<file path="config.mk">
export PLATFORM = asap7
export DESIGN_NAME = alu_writeback_stage_flat
export DESIGN_NICKNAME = d
export VERILOG_FILES = /design/src/rtl/alu_writeback_stage_if.sv /design/src/rtl/alu_writeback_stage.sv /design/src/flat_wrapper.sv
export SDC_FILE = /design/constraint.sdc
export NUM_CORES = 1
export LEC_CHECK = 0
export BUFFER_PORTS_ARGS = -buffer_cell BUFx4_ASAP7_75t_R
export CAP_MARGIN = 20
export CORE_UTILIZATION = 25
export CORNER = WC
export DETAILED_ROUTE_END_ITERATION = 16
export PLACE_DENSITY = 0.58
export SLEW_MARGIN = 40
export SYNTH_ARGS = -nofsm -noshare
export SYNTH_HDL_FRONTEND = slang
export SYNTH_SLANG_ARGS = --single-unit
</file>
<file path="constraint.sdc">
# times in ps, capacitances in fF
create_clock -name clk -period 565 [get_ports clk]
set_clock_uncertainty 15 [all_clocks]
set_input_delay 84.75 -clock clk [delete_from_list [all_inputs] [get_ports clk]]
set_output_delay 84.75 -clock clk [all_outputs]
set_load 1 [all_outputs]
</file>
<file path="src/rtl/alu_writeback_stage_if.sv">
// Bundle between the ALU issue side and the writeback stage.
// With WB_FORWARD_EN defined, it also carries the wb-stage forwarding outputs.
interface alu_writeback_stage_if #(
  parameter int CNTW = 32
);
  // Issue has no ready signal. The stage accepts an op on every cycle that
  // iss_valid is high. iss_rd and iss_we are sampled in that same cycle, and
  // flush kills the op being issued together with everything in flight.
  logic            iss_valid;
  logic [4:0]      iss_rd;
  logic            iss_we;
  logic            flush;
  logic [31:0]     alu_result;
  logic [4:0]      rs1_addr;
  logic [4:0]      rs2_addr;
  logic            wb_we;
  logic [4:0]      wb_addr;
  logic [31:0]     wb_data;
  logic            hazard_rs1;
  logic            hazard_rs2;
  logic [CNTW-1:0] retired;
`ifdef WB_FORWARD_EN
  logic            fwd_rs1_en;
  logic [31:0]     fwd_rs1_data;
  logic            fwd_rs2_en;
  logic [31:0]     fwd_rs2_data;
`endif

  modport master (
    output iss_valid, iss_rd, iss_we, flush, alu_result, rs1_addr, rs2_addr,
`ifdef WB_FORWARD_EN
    input  fwd_rs1_en, fwd_rs1_data, fwd_rs2_en, fwd_rs2_data,
`endif
    input  wb_we, wb_addr, wb_data, hazard_rs1, hazard_rs2, retired
  );

  modport slave (
    input  iss_valid, iss_rd, iss_we, flush, alu_result, rs1_addr, rs2_addr,
`ifdef WB_FORWARD_EN
    output fwd_rs1_en, fwd_rs1_data, fwd_rs2_en, fwd_rs2_data,
`endif
    output wb_we, wb_addr, wb_data, hazard_rs1, hazard_rs2, retired
  );
endinterface

</file>
<file path="src/rtl/alu_writeback_stage.sv">
// Writeback stage behind a LAT-cycle ALU. It carries destination tags and writes the register file.
// It also reports RAW hazards and counts retired ops. Optional forwarding is enabled with WB_FORWARD_EN.
module alu_writeback_stage #(
  parameter int LAT  = 2,
  parameter int CNTW = 32
) (
  input logic                  clk,
  input logic                  Areset,
  alu_writeback_stage_if.slave bus
);

  // The tag stages cover the issue-to-result distance (LAT-1 registers), and the wb
  // register is the final stage, so issue-to-write is LAT cycles. LAT must be >= 2.
  localparam int NSTG = LAT - 1;

  logic [NSTG-1:0] tag_v_q,  tag_v_d;
  logic [NSTG-1:0] tag_we_q, tag_we_d;
  logic [4:0]      tag_rd_q [NSTG];
  logic [4:0]      tag_rd_d [NSTG];

  logic            wb_we_q,   wb_we_d;
  logic [4:0]      wb_addr_q, wb_addr_d;
  logic [31:0]     wb_data_q, wb_data_d;
  logic [CNTW-1:0] retired_q, retired_d;

  logic            wb_enter;
  logic            pipe_hit1, pipe_hit2;
  logic            wb_hit1,   wb_hit2;

  always_comb begin
    tag_v_d     = '0;
    tag_we_d    = tag_we_q;
    tag_rd_d    = tag_rd_q;
    tag_v_d[0]  = bus.iss_valid & ~bus.flush;
    tag_we_d[0] = bus.iss_we;
    tag_rd_d[0] = bus.iss_rd;
    for (int i = 1; i < NSTG; i++) begin
      tag_v_d[i]  = tag_v_q[i-1] & ~bus.flush;
      tag_we_d[i] = tag_we_q[i-1];
      tag_rd_d[i] = tag_rd_q[i-1];
    end
  end

  // A flush in the cycle the result matures still kills that op.
  // The wb register keeps its contents from the last op that completed.
  assign wb_enter = tag_v_q[NSTG-1] & ~bus.flush;

  always_comb begin
    wb_we_d   = wb_enter & tag_we_q[NSTG-1] & (tag_rd_q[NSTG-1] != 5'd0);
    wb_addr_d = wb_addr_q;
    wb_data_d = wb_data_q;
    retired_d = retired_q;
    if (wb_enter) begin
      wb_addr_d = tag_rd_q[NSTG-1];
      wb_data_d = bus.alu_result;
      retired_d = retired_q + {{(CNTW-1){1'b0}}, 1'b1};
    end
  end

  always_ff @(posedge clk) begin
    if (Areset) begin
      tag_v_q   <= '0;
      tag_we_q  <= '0;
      for (int i = 0; i < NSTG; i++) tag_rd_q[i] <= 5'd0;
      wb_we_q   <= 1'b0;
      wb_addr_q <= 5'd0;
      wb_data_q <= 32'd0;
      retired_q <= '0;
    end else begin
      tag_v_q   <= tag_v_d;
      tag_we_q  <= tag_we_d;
      for (int i = 0; i < NSTG; i++) tag_rd_q[i] <= tag_rd_d[i];
      wb_we_q   <= wb_we_d;
      wb_addr_q <= wb_addr_d;
      wb_data_q <= wb_data_d;
      retired_q <= retired_d;
    end
  end

  // A pending write to x0 is never a hazard, because x0 is hardwired.
  always_comb begin
    pipe_hit1 = 1'b0;
    pipe_hit2 = 1'b0;
    for (int i = 0; i < NSTG; i++) begin
      if (tag_v_q[i] && tag_we_q[i] && (tag_rd_q[i] == bus.rs1_addr)) pipe_hit1 = 1'b1;
      if (tag_v_q[i] && tag_we_q[i] && (tag_rd_q[i] == bus.rs2_addr)) pipe_hit2 = 1'b1;
    end
    pipe_hit1 = pipe_hit1 & (bus.rs1_addr != 5'd0);
    pipe_hit2 = pipe_hit2 & (bus.rs2_addr != 5'd0);
  end

  assign wb_hit1 = wb_we_q & (wb_addr_q == bus.rs1_addr) & (bus.rs1_addr != 5'd0);
  assign wb_hit2 = wb_we_q & (wb_addr_q == bus.rs2_addr) & (bus.rs2_addr != 5'd0);

`ifdef WB_FORWARD_EN
  // A younger in-flight write to the same register wins over the wb value.
  assign bus.hazard_rs1   = pipe_hit1;
  assign bus.hazard_rs2   = pipe_hit2;
  assign bus.fwd_rs1_en   = wb_hit1 & ~pipe_hit1;
  assign bus.fwd_rs2_en   = wb_hit2 & ~pipe_hit2;
  assign bus.fwd_rs1_data = wb_data_q;
  assign bus.fwd_rs2_data = wb_data_q;
`else
  assign bus.hazard_rs1   = pipe_hit1 | wb_hit1;
  assign bus.hazard_rs2   = pipe_hit2 | wb_hit2;
`endif

  assign bus.wb_we   = wb_we_q;
  assign bus.wb_addr = wb_addr_q;
  assign bus.wb_data = wb_data_q;
  assign bus.retired = retired_q;

endmodule

</file>
<file path="src/flat_wrapper.sv">
// flat-port wrapper written by rule: the top's interface ports become plain ports
module alu_writeback_stage_flat 
#(
  parameter int LAT  = 2,
  parameter int CNTW = 32
)
  (clk, Areset, bus_iss_valid, bus_iss_rd, bus_iss_we, bus_flush, bus_alu_result, bus_rs1_addr, bus_rs2_addr, bus_wb_we, bus_wb_addr, bus_wb_data, bus_hazard_rs1, bus_hazard_rs2, bus_retired);
  alu_writeback_stage_if #(.CNTW(CNTW)) bus_i ();
  input logic clk;
  input logic Areset;
  input wire logic [$bits(bus_i.iss_valid)-1:0] bus_iss_valid;
  input wire logic [$bits(bus_i.iss_rd)-1:0] bus_iss_rd;
  input wire logic [$bits(bus_i.iss_we)-1:0] bus_iss_we;
  input wire logic [$bits(bus_i.flush)-1:0] bus_flush;
  input wire logic [$bits(bus_i.alu_result)-1:0] bus_alu_result;
  input wire logic [$bits(bus_i.rs1_addr)-1:0] bus_rs1_addr;
  input wire logic [$bits(bus_i.rs2_addr)-1:0] bus_rs2_addr;
  output wire logic [$bits(bus_i.wb_we)-1:0] bus_wb_we;
  output wire logic [$bits(bus_i.wb_addr)-1:0] bus_wb_addr;
  output wire logic [$bits(bus_i.wb_data)-1:0] bus_wb_data;
  output wire logic [$bits(bus_i.hazard_rs1)-1:0] bus_hazard_rs1;
  output wire logic [$bits(bus_i.hazard_rs2)-1:0] bus_hazard_rs2;
  output wire logic [$bits(bus_i.retired)-1:0] bus_retired;
  assign bus_i.iss_valid = bus_iss_valid;
  assign bus_i.iss_rd = bus_iss_rd;
  assign bus_i.iss_we = bus_iss_we;
  assign bus_i.flush = bus_flush;
  assign bus_i.alu_result = bus_alu_result;
  assign bus_i.rs1_addr = bus_rs1_addr;
  assign bus_i.rs2_addr = bus_rs2_addr;
  assign bus_wb_we = bus_i.wb_we;
  assign bus_wb_addr = bus_i.wb_addr;
  assign bus_wb_data = bus_i.wb_data;
  assign bus_hazard_rs1 = bus_i.hazard_rs1;
  assign bus_hazard_rs2 = bus_i.hazard_rs2;
  assign bus_retired = bus_i.retired;
  alu_writeback_stage #(.LAT(LAT), .CNTW(CNTW)) u_core (.clk(clk), .Areset(Areset), .bus(bus_i));
endmodule
</file>
# ---- Yosys cells after proc, flatten, opt, wreduce, memory -nomap -nowiden
# Cells that the tools add are included.
dict set report word_totals {
  regBits 77
  output_inout_bits 72
  word_cells 33
}
dict set report classes {
  n_addsub 1
  n_eq_ne 4
  n_mux 2
  n_bitwise 13
  reduce_logical 6
}
# cell count
set ops {}
lappend ops {{adder 32 x 1 -> 32 bit (second input constant)} 1}
lappend ops {{== test 5 bit} 4}
lappend ops {{nonzero test 5 bit} 3}
lappend ops {{bitwise AND 1 bit} 10}
lappend ops {{logical AND 1 bit} 3}
lappend ops {{2-to-1 mux 1 bit} 2}
lappend ops {{bitwise OR 1 bit} 2}
lappend ops {{NOT 1 bit} 1}

# ---- Longest topological paths before layout
# Gate-level depths: netlist of the first run.
dict set report logic_depth {
  word_depth 5
  ltp_mapped 8
  mapped_depth_nobuf 5
}

# ---- Worst setup path after synthesis of the first run
# No wires, ideal clock.
dict set report synth_path {
  path_kind {input to register}
  from {in bus_flush}
  to {reg u_core.retired_q[25], in the netlist u_core.bus.retired[25]}
  setup_time_ps 8.2
  arrival_ps 488.4
  setup_slack_ps 53.3
  cell_stages 7
  n_path_buf 2
  cell_sequence {BUFx4f -> OR5x1 -> OR4x1 -> OR4x1 -> OR4x1 -> OA211x2 -> BUFx3}
}
dict set report synth_via {
  elab_chain_cells 2
}
# item line
set synth_lines {}
lappend synth_lines {{start, declared} flat_wrapper.sv:14} ;# input wire logic [$bits(bus_i.flush)-1:0] bus_flush;
lappend synth_lines {{NOT 1 bit} alu_writeback_stage.sv:46} ;# assign wb_enter = tag_v_q[NSTG-1] & ~bus.flush;
lappend synth_lines {{bitwise AND 1 bit} alu_writeback_stage.sv:46}
lappend synth_lines {{end signal, assigned} alu_writeback_stage.sv:76} ;# retired_q <= retired_d;
lappend synth_lines {{end, declared} alu_writeback_stage.sv:24} ;# logic [CNTW-1:0] retired_q, retired_d;
# No other way between the ends.
# A chain may end at the register's enable or synchronous reset.

# ---- Worst setup path in the final report of the first run
dict set report layout_path {
  from {reg u_core.tag_rd_q[0] in the netlist's numbering}
  to {out bus_hazard_rs2}
}
dict set report layout_via {
  elab_chain_cells 5
}
# item line
set layout_lines {}
lappend layout_lines {{start, declared} alu_writeback_stage.sv:18} ;# logic [4:0] tag_rd_q [NSTG];
lappend layout_lines {{== test 5 bit} alu_writeback_stage.sv:86} ;# if (tag_v_q[i] && tag_we_q[i] && (tag_rd_q[i] == bus.rs2_addr)) pipe_hit2 = 1'b1;
lappend layout_lines {{logical AND 1 bit} alu_writeback_stage.sv:86}
lappend layout_lines {{2-to-1 mux 1 bit} alu_writeback_stage.sv:86}
lappend layout_lines {{bitwise AND 1 bit} alu_writeback_stage.sv:89} ;# pipe_hit2 = pipe_hit2 & (bus.rs2_addr != 5'd0);
lappend layout_lines {{bitwise OR 1 bit} alu_writeback_stage.sv:105} ;# assign bus.hazard_rs2 = pipe_hit2 | wb_hit2;
lappend layout_lines {{end, declared} flat_wrapper.sv:22} ;# output wire logic [$bits(bus_i.hazard_rs2)-1:0] bus_hazard_rs2;
# No other way between the ends.

==> impl_metrics.py, run 1 <==
metrics = {
    "global_route": {
        "grt_pass1_wl_mm": 1.97,
        "grt_use_total_pct": 5.51,
        "first_global_vias": 3927,
        "grt_max_degree": 45,
        "grt-ovfl-total": 0,
    },
    "finish": {
        "layout.nets": 570,
        "diodes": 0,
        "fin_cells": 629,
        "final_area_um2": 67.6,
        "area_growth_pct": 26.3,
        "layout-drive-gt1-share_pct": 44.4,
    },
    "synthesis": {
        "ys_ff_latch": 77,
        "synth_cell_types": 27,
        "yosys.area.top_type_share_pct": 41.9,
        "yosysWarnings": 1,
        "synth.avg_cell_area_um2": 0.123,
        "syn-num-nets": 488,
        "yosysTopAreaCell": "DFFHQNx1",
        "synthTopCellsByArea": "DFFHQNx1 42%, OA211x2 9.6%, OR3x1 8.5%, BUFx2 8.2%, INVx1 6.3%",
        "synth_area_um2": 53.5,
        "yosysSeqAreaShare_pct": 41.9,
        "synthCells": 436,
    },
    "pwr": {
        "seqPwrFrac_pct": 51.9,
        "swShare_pct": 22.8,
        "p_comb_share_pct": 11.1,
        "pwr-share-clk_pct": 37.0,
        "switching_power_mw": 0.0579,
        "p_int_mw": 0.195,
        "p_leak_nw": 1010,
        "peakVddDrop_v": 0.00104,
        "p_per_area_nw_per_um2": 3760,
        "power_mw": 0.254,
    },
    "clocking": {
        "cts.clk_slew.worst_paths_ps": 38,
        "cts_made_buffers": 9,
        "cts_resized": 0,
        "cts_root_buffer": "BUFx4",
        "clock_latency_ps": 93,
        "clock_path_buffers": 2,
        "clock-sinks": 77,
        "cts_tree": "done",
        "cts_htree_levels": 3,
    },
    "worst_hold_path": {
        "hold_class": "primary input to flip-flop",
        "hp-start": "bus_iss_rd[4]",
    },
    "sta": {
        "worst_slew_pin_slew_ps": 165,
        "maxClockFrequency_ghz": 1.84,
        "fin_crit_ps": 543,
        "min_period_over_period_pct": 96.1,
        "rsz0062_at_grt": "false",
        "worst_slack_ps": 22.3,
        "slew_viol_final": 0,
        "fin_tns_setup_ps": 0,
        "relSlewSlack_pct": 48.5,
        "final-setup-viol-count": 0,
        "hold_viol_final": 0,
    },
    "floorplan": {
        "die_area_um2": 277,
        "ios": 124,
        "dieHeight_um": 16.6,
        "core_area_um2": 209,
        "die_x_um": 16.6,
        "start_util_pct": 25.7,
        "rows": 53,
    },
    "detailed_routing": {
        "antenna_left": 0,
        "vias": 4045,
        "wl_per_cell_um": 2.00,
        "drt_iter0_drc": 138,
        "wirelength_mm": 1.26,
        "avgViaCountPerCell": 6.43,
        "first_pass_iters": 4,
        "drc": 0,
    },
    "setup_path": {
        "arrival_ps": 443,
        "path_cells": "AO222x2 > INVx1 > AND4x1 > OA211x2 > OA21x2 > BUFx4",
        "critPathLaunchType": "flip-flop",
        "end_kind": "primary output",
        "crit_type": "flip-flop to primary output",
        "slowest_delay_ps": 114,
        "cp_max_fo": 6,
        "critPathSlowestCell": "DFFHQNx1",
        "worstPathRequired_ps": 465,
        "startpoint": "u_core.tag_rd_q[0]$_SDFF_PP0_",
        "crit-reg2reg-launch": "u_core.bus.retired[0]$_SDFFE_PP0P_",
    },
    "placement": {
        "post-place-ws_ps": 42.0,
        "postPlaceCellArea_um2": 65.4,
        "port-buffer-count": 123,
        "dp_cells": 611,
        "hpwl_um": 946,
        "gp_congestion": 0.515,
    },
    "run": {
        "cap_violations": 0,
    },
    "status": {
        "status": "completed",
    },
}
[path summary, 6_finish.rpt]
kind,endpoint,slack [ps],depth (start not counted)
worst max register to register,u_core.bus.retired[28]$_SDFFE_PP0P_,59,6
worst min-delay path,u_core.tag_rd_q[4]$_SDFF_PP0_,13,2
worst max-delay path,bus_hazard_rs2,22,6
worst min register to register,u_core.bus.retired[29]$_SDFFE_PP0P_,77,1
[registers in the layout (all words and copies together) (netlist names)]
| register | flops |
|---|---|
| u_core.tag_we_q | 1 |
| u_core.bus.wb_addr | 5 |
| u_core.bus.retired | 32 |
| u_core.bus.wb_we | 1 |
| u_core.bus.wb_data | 32 |
| u_core.tag_v_q | 1 |
| u_core.tag_rd_q | 5 |
[layout make-up]
class | count | area, um^2
Timing Repair Buffer | 134 | 13.6
Tap cell | 106 | 3.09
Fill cell | 943 | 141
Inverter | 77 | 3.38
Clock inverter | 3 | 0.277
Multi-Input combinational cell | 219 | 23.1
Sequential cell | 77 | 22.5
Clock buffer | 13 | 1.75
[layer usage]
layer	track usage [%]	up-vias	wire length, um
M5	2.07	2	49
M4	2.42	58	129
M2	12.7	2133	533
M6	0	0	0
M7	0	-	0
M1	-	1592	-
M3	9.93	260	548
[placed cells by master, fill, tap and decap left out]
master / instances
AOI211x1: 4
DFFHQNx2: 1
AO222x2: 2
AOI21x1: 2
NOR2x1: 6
BUFx3: 1
INVx3: 1
OR5x1: 5
OR2x2: 6
AND5x1: 2
INVx1: 76
AND4x1: 2
OA22x2: 1
INVx5: 2
OA21x2: 4
OR3x1: 52
NAND2x1: 19
BUFx6f: 3
BUFx10: 1
AO21x1: 2
INVx2: 1
AND3x1: 19
BUFx4: 132
OA211x2: 44
XNOR2x2: 4
BUFx4f: 1
AOI221x1: 1
BUFx2: 8
OAI21x1: 6
OR4x1: 17
XOR2x2: 10
DFFHQNx1: 76
BUFx24: 1
AND2x2: 9
OAI22x1: 2
[cell families after synthesis]
group           count (synthesis)  synth area share, %
buf+inv                       140                 15.0
simple gates                  137                 23.3
flops                          77                 41.9
compound gates                 68                 15.6
xor+xnor                       14                 4.19
[through the flow]
| stage | utilization, % | hold slack (ps) |
|---|---|---|
| 2_1_floorplan | - | 71.4 |
| 3_3_place_gp | 31.2 | 77.2 |
| 3_5_place_dp | 31.4 | 77.0 |
| 4_1_cts | 32.3 | 0.426 |
| 5_1_grt | 32.4 | 2.44 |
| 6_report | 32.4 | 13.4 |
[power by group through the flow]
stage / sequential, mW / clock [mW] / combinational [mW]
final: 0.132 / 0.0940 / 0.0282
after global routing: 0.132 / 0.101 / 0.0294
after CTS: 0.132 / 0.0959 / 0.0282
after detailed placement: 0.137 / 0 / 0.0281
after global placement: 0.137 / 0 / 0.0275
after floorplan: 0.137 / 0 / 0.0165
[repair_timing]
item                                   in CTS  in global routing
endpoints found under the hold margin       0                  2
hold buffers                                0                  2
setup buffers                               0                  0
[synthesized netlist by cell type]
cell type and instances:
OAI22x1 2, AO21x1 2, XOR2x2 10, OR5x1 5
OR4x1 17, OA211x2 44, NOR2x1 6, OR3x1 52
DFFHQNx1 77, OA22x2 1, OA21x2 4, OAI21x1 6
AND4x1 2, BUFx4f 1, BUFx3 2, AO222x2 2
BUFx2 60, AOI21x1 2, AND3x1 19, AND5x1 2
AND2x2 9, XNOR2x2 4, AOI221x1 1, OR2x2 6
AOI211x1 4, NAND2x1 19, INVx1 77
[worst max-delay path: cells and delay by family (launching register included)]
kind | cells | cell delay [ps]
AOI/OAI and AO/OA | 3 | 148
DFF | 1 | 114
buffers and inverters | 2 | 48
and+or+nand+nor | 1 | 40
No activity file was read; power rests on OpenSTA's default activity.
==> run 2, diff against run 1 <==
CTS_BUF_LIST = BUFx8_ASAP7_75t_R   (was default)
==> run 2 against run 1 <==
  * Utilization is essentially flat
  * Combinational power is essentially flat
  * Cell count shrank 0.32%
  * Die area is the same
  * Fmax grew 4.3%
  * Routed wire length shrank 0.16%
  * Critical path type unchanged
==> impl_metrics.py, run 2 (synthesis results as in run 1) <==
metrics = {
    "finish": {
        "layout-drive-gt1-share_pct": 44.0,
        "regArea_um2": 22.5,
        "layout_commonest_cell": "BUFx4",
        "area_growth_pct": 26.4,
        "multiInputGateArea_um2": 23.1,
        "diodes": 0,
        "layout.nets": 568,
        "layout_common_cells": "123 x BUFx4, 77 x INVx1, 76 x DFFHQNx1",
        "fillers": 949,
    },
    "placement": {
        "hpwl_um": 946,
        "port-buffer-count": 123,
        "gp_congestion": 0.515,
    },
    "setup_path": {
        "startpoint": "u_core.tag_rd_q[0]$_SDFF_PP0_",
        "critPathLaunchType": "flip-flop",
        "path_buf_inv": 2,
        "critPathSlowestCell": "DFFHQNx1",
        "worstPathRequired_ps": 465,
        "path_cells": "AO222x2 > INVx1 > AND4x1 > OA211x2 > OA21x2 > BUFx4",
        "crit_type": "flip-flop to primary output",
        "cp_max_fo": 6,
        "arrival_ps": 421,
        "critical_path.top_delay_family": "compound AO/OA/AOI/OAI gates",
        "end_kind": "primary output",
        "crit-reg2reg-launch": "u_core.bus.retired[0]$_SDFFE_PP0P_",
        "slowest_delay_ps": 109,
    },
    "floorplan": {
        "rows": 53,
        "die_x_um": 16.6,
        "core_area_um2": 209,
        "start_util_pct": 25.7,
        "ios": 124,
        "die_area_um2": 277,
        "dieHeight_um": 16.6,
    },
    "detailed_routing": {
        "avgViaCountPerCell": 6.45,
        "antenna_left": 0,
        "vias": 4045,
        "wirelength_mm": 1.26,
        "drt_iter0_drc": 150,
        "drc": 0,
        "wl_per_cell_um": 2.01,
        "first_pass_iters": 3,
    },
    "sta": {
        "fin_crit_ps": 520,
        "whs_ps": 26.6,
        "worst_slew_pin_slew_ps": 165,
        "min_period_over_period_pct": 92.1,
        "final-setup-viol-count": 0,
        "fin_tns_setup_ps": 0,
        "slew_viol_final": 0,
        "maxClockFrequency_ghz": 1.92,
        "relSlewSlack_pct": 48.5,
        "hold_viol_final": 0,
        "rsz0062_at_grt": "false",
    },
    "worst_hold_path": {
        "hold_class": "primary input to flip-flop",
        "hp-start": "Areset",
    },
    "clocking": {
        "clock_path_buffers": 2,
        "cts_resized": 0,
        "cts_htree_levels": 3,
        "cts_root_buffer": "BUFx8",
        "cts.clk_slew.worst_paths_ps": 26,
        "clock-sinks": 77,
        "cts_tree": "done",
        "cts_made_buffers": 9,
        "ctsHoldBuffers": 0,
        "clock_latency_ps": 77,
        "cts_setup_buffers": 0,
    },
    "global_route": {
        "grt_pass1_wl_mm": 1.97,
        "m4_usage_pct": 2.47,
        "grtUsagem3_pct": 9.90,
        "grt_use_total_pct": 5.53,
        "grt-ovfl-total": 0,
        "use_m2_pct": 12.8,
        "grt_max_degree": 45,
        "gr-max-usage-layer": "M2",
        "first_global_vias": 3930,
    },
    "pwr": {
        "p_leak_nw": 1010,
        "peakVddDrop_v": 0.000914,
        "power_mw": 0.258,
        "p_per_area_nw_per_um2": 3820,
    },
    "run": {
        "cap_violations": 0,
    },
    "status": {
        "status": "completed",
    },
}
run 2: changes by cell type in the layout (fill, tap and decap cells not counted):
cell	before	now
BUFx10	1	0
BUFx2	8	5
BUFx24	1	0
BUFx4	132	123
BUFx4f	1	0
BUFx8	0	10
INVx1	76	77
INVx2	1	2
INVx4	0	1
run 2: path summary, 6_finish.rpt:
check / slack (ps) / end / depth (start not counted)
worst min-delay path: 27 / u_core.bus.retired[29]$_SDFFE_PP0P_ / 2
worst max-delay path: 45 / bus_hazard_rs2 / 6
worst min register to register: 77 / u_core.bus.retired[29]$_SDFFE_PP0P_ / 1
worst max register to register: 63 / u_core.bus.retired[28]$_SDFFE_PP0P_ / 6
run 2: metal layers:
layer | wire, um | up-vias | part of all wire (%)
M1 | - | 1588 | -
M2 | 534 | 2140 | 42
M3 | 548 | 260 | 44
M4 | 125 | 57 | 9.9
M5 | 49 | 0 | 3.9
M6 | 0 | 0 | 0
M7 | 0 | - | 0
run 2: metrics by stage:
step	worst slack, ps	util (%)	area, um^2	std cells
6_report	44.7	32.4	67.7	627
5_1_grt	31.8	32.4	67.7	627
4_1_cts	41.5	32.4	67.7	627
3_5_place_dp	42.0	31.4	65.4	611
3_3_place_gp	47.7	31.2	65.1	609
2_1_floorplan	53.3	-	53.5	436
run 2: power breakdown:
| group | switching, mW | total (mW) | internal (mW) |
|---|---|---|---|
| registers | 0.00179 | 0.133 | 0.131 |
| clock network | 0.0471 | 0.0978 | 0.0506 |
| logic | 0.0104 | 0.0280 | 0.0169 |
| total | 0.0593 | 0.258 | 0.198 |
run 2: cell type report:
class / count / share of cell area, %
flip-flops and latches: 77 / 33.2
repair buffers: 132 / 19.9
clock inverters: 6 / 0.690
clock buffers: 10 / 2.59
well taps: 106 / 4.57
multi-input cells: 219 / 34.1
inverters: 77 / 5.00
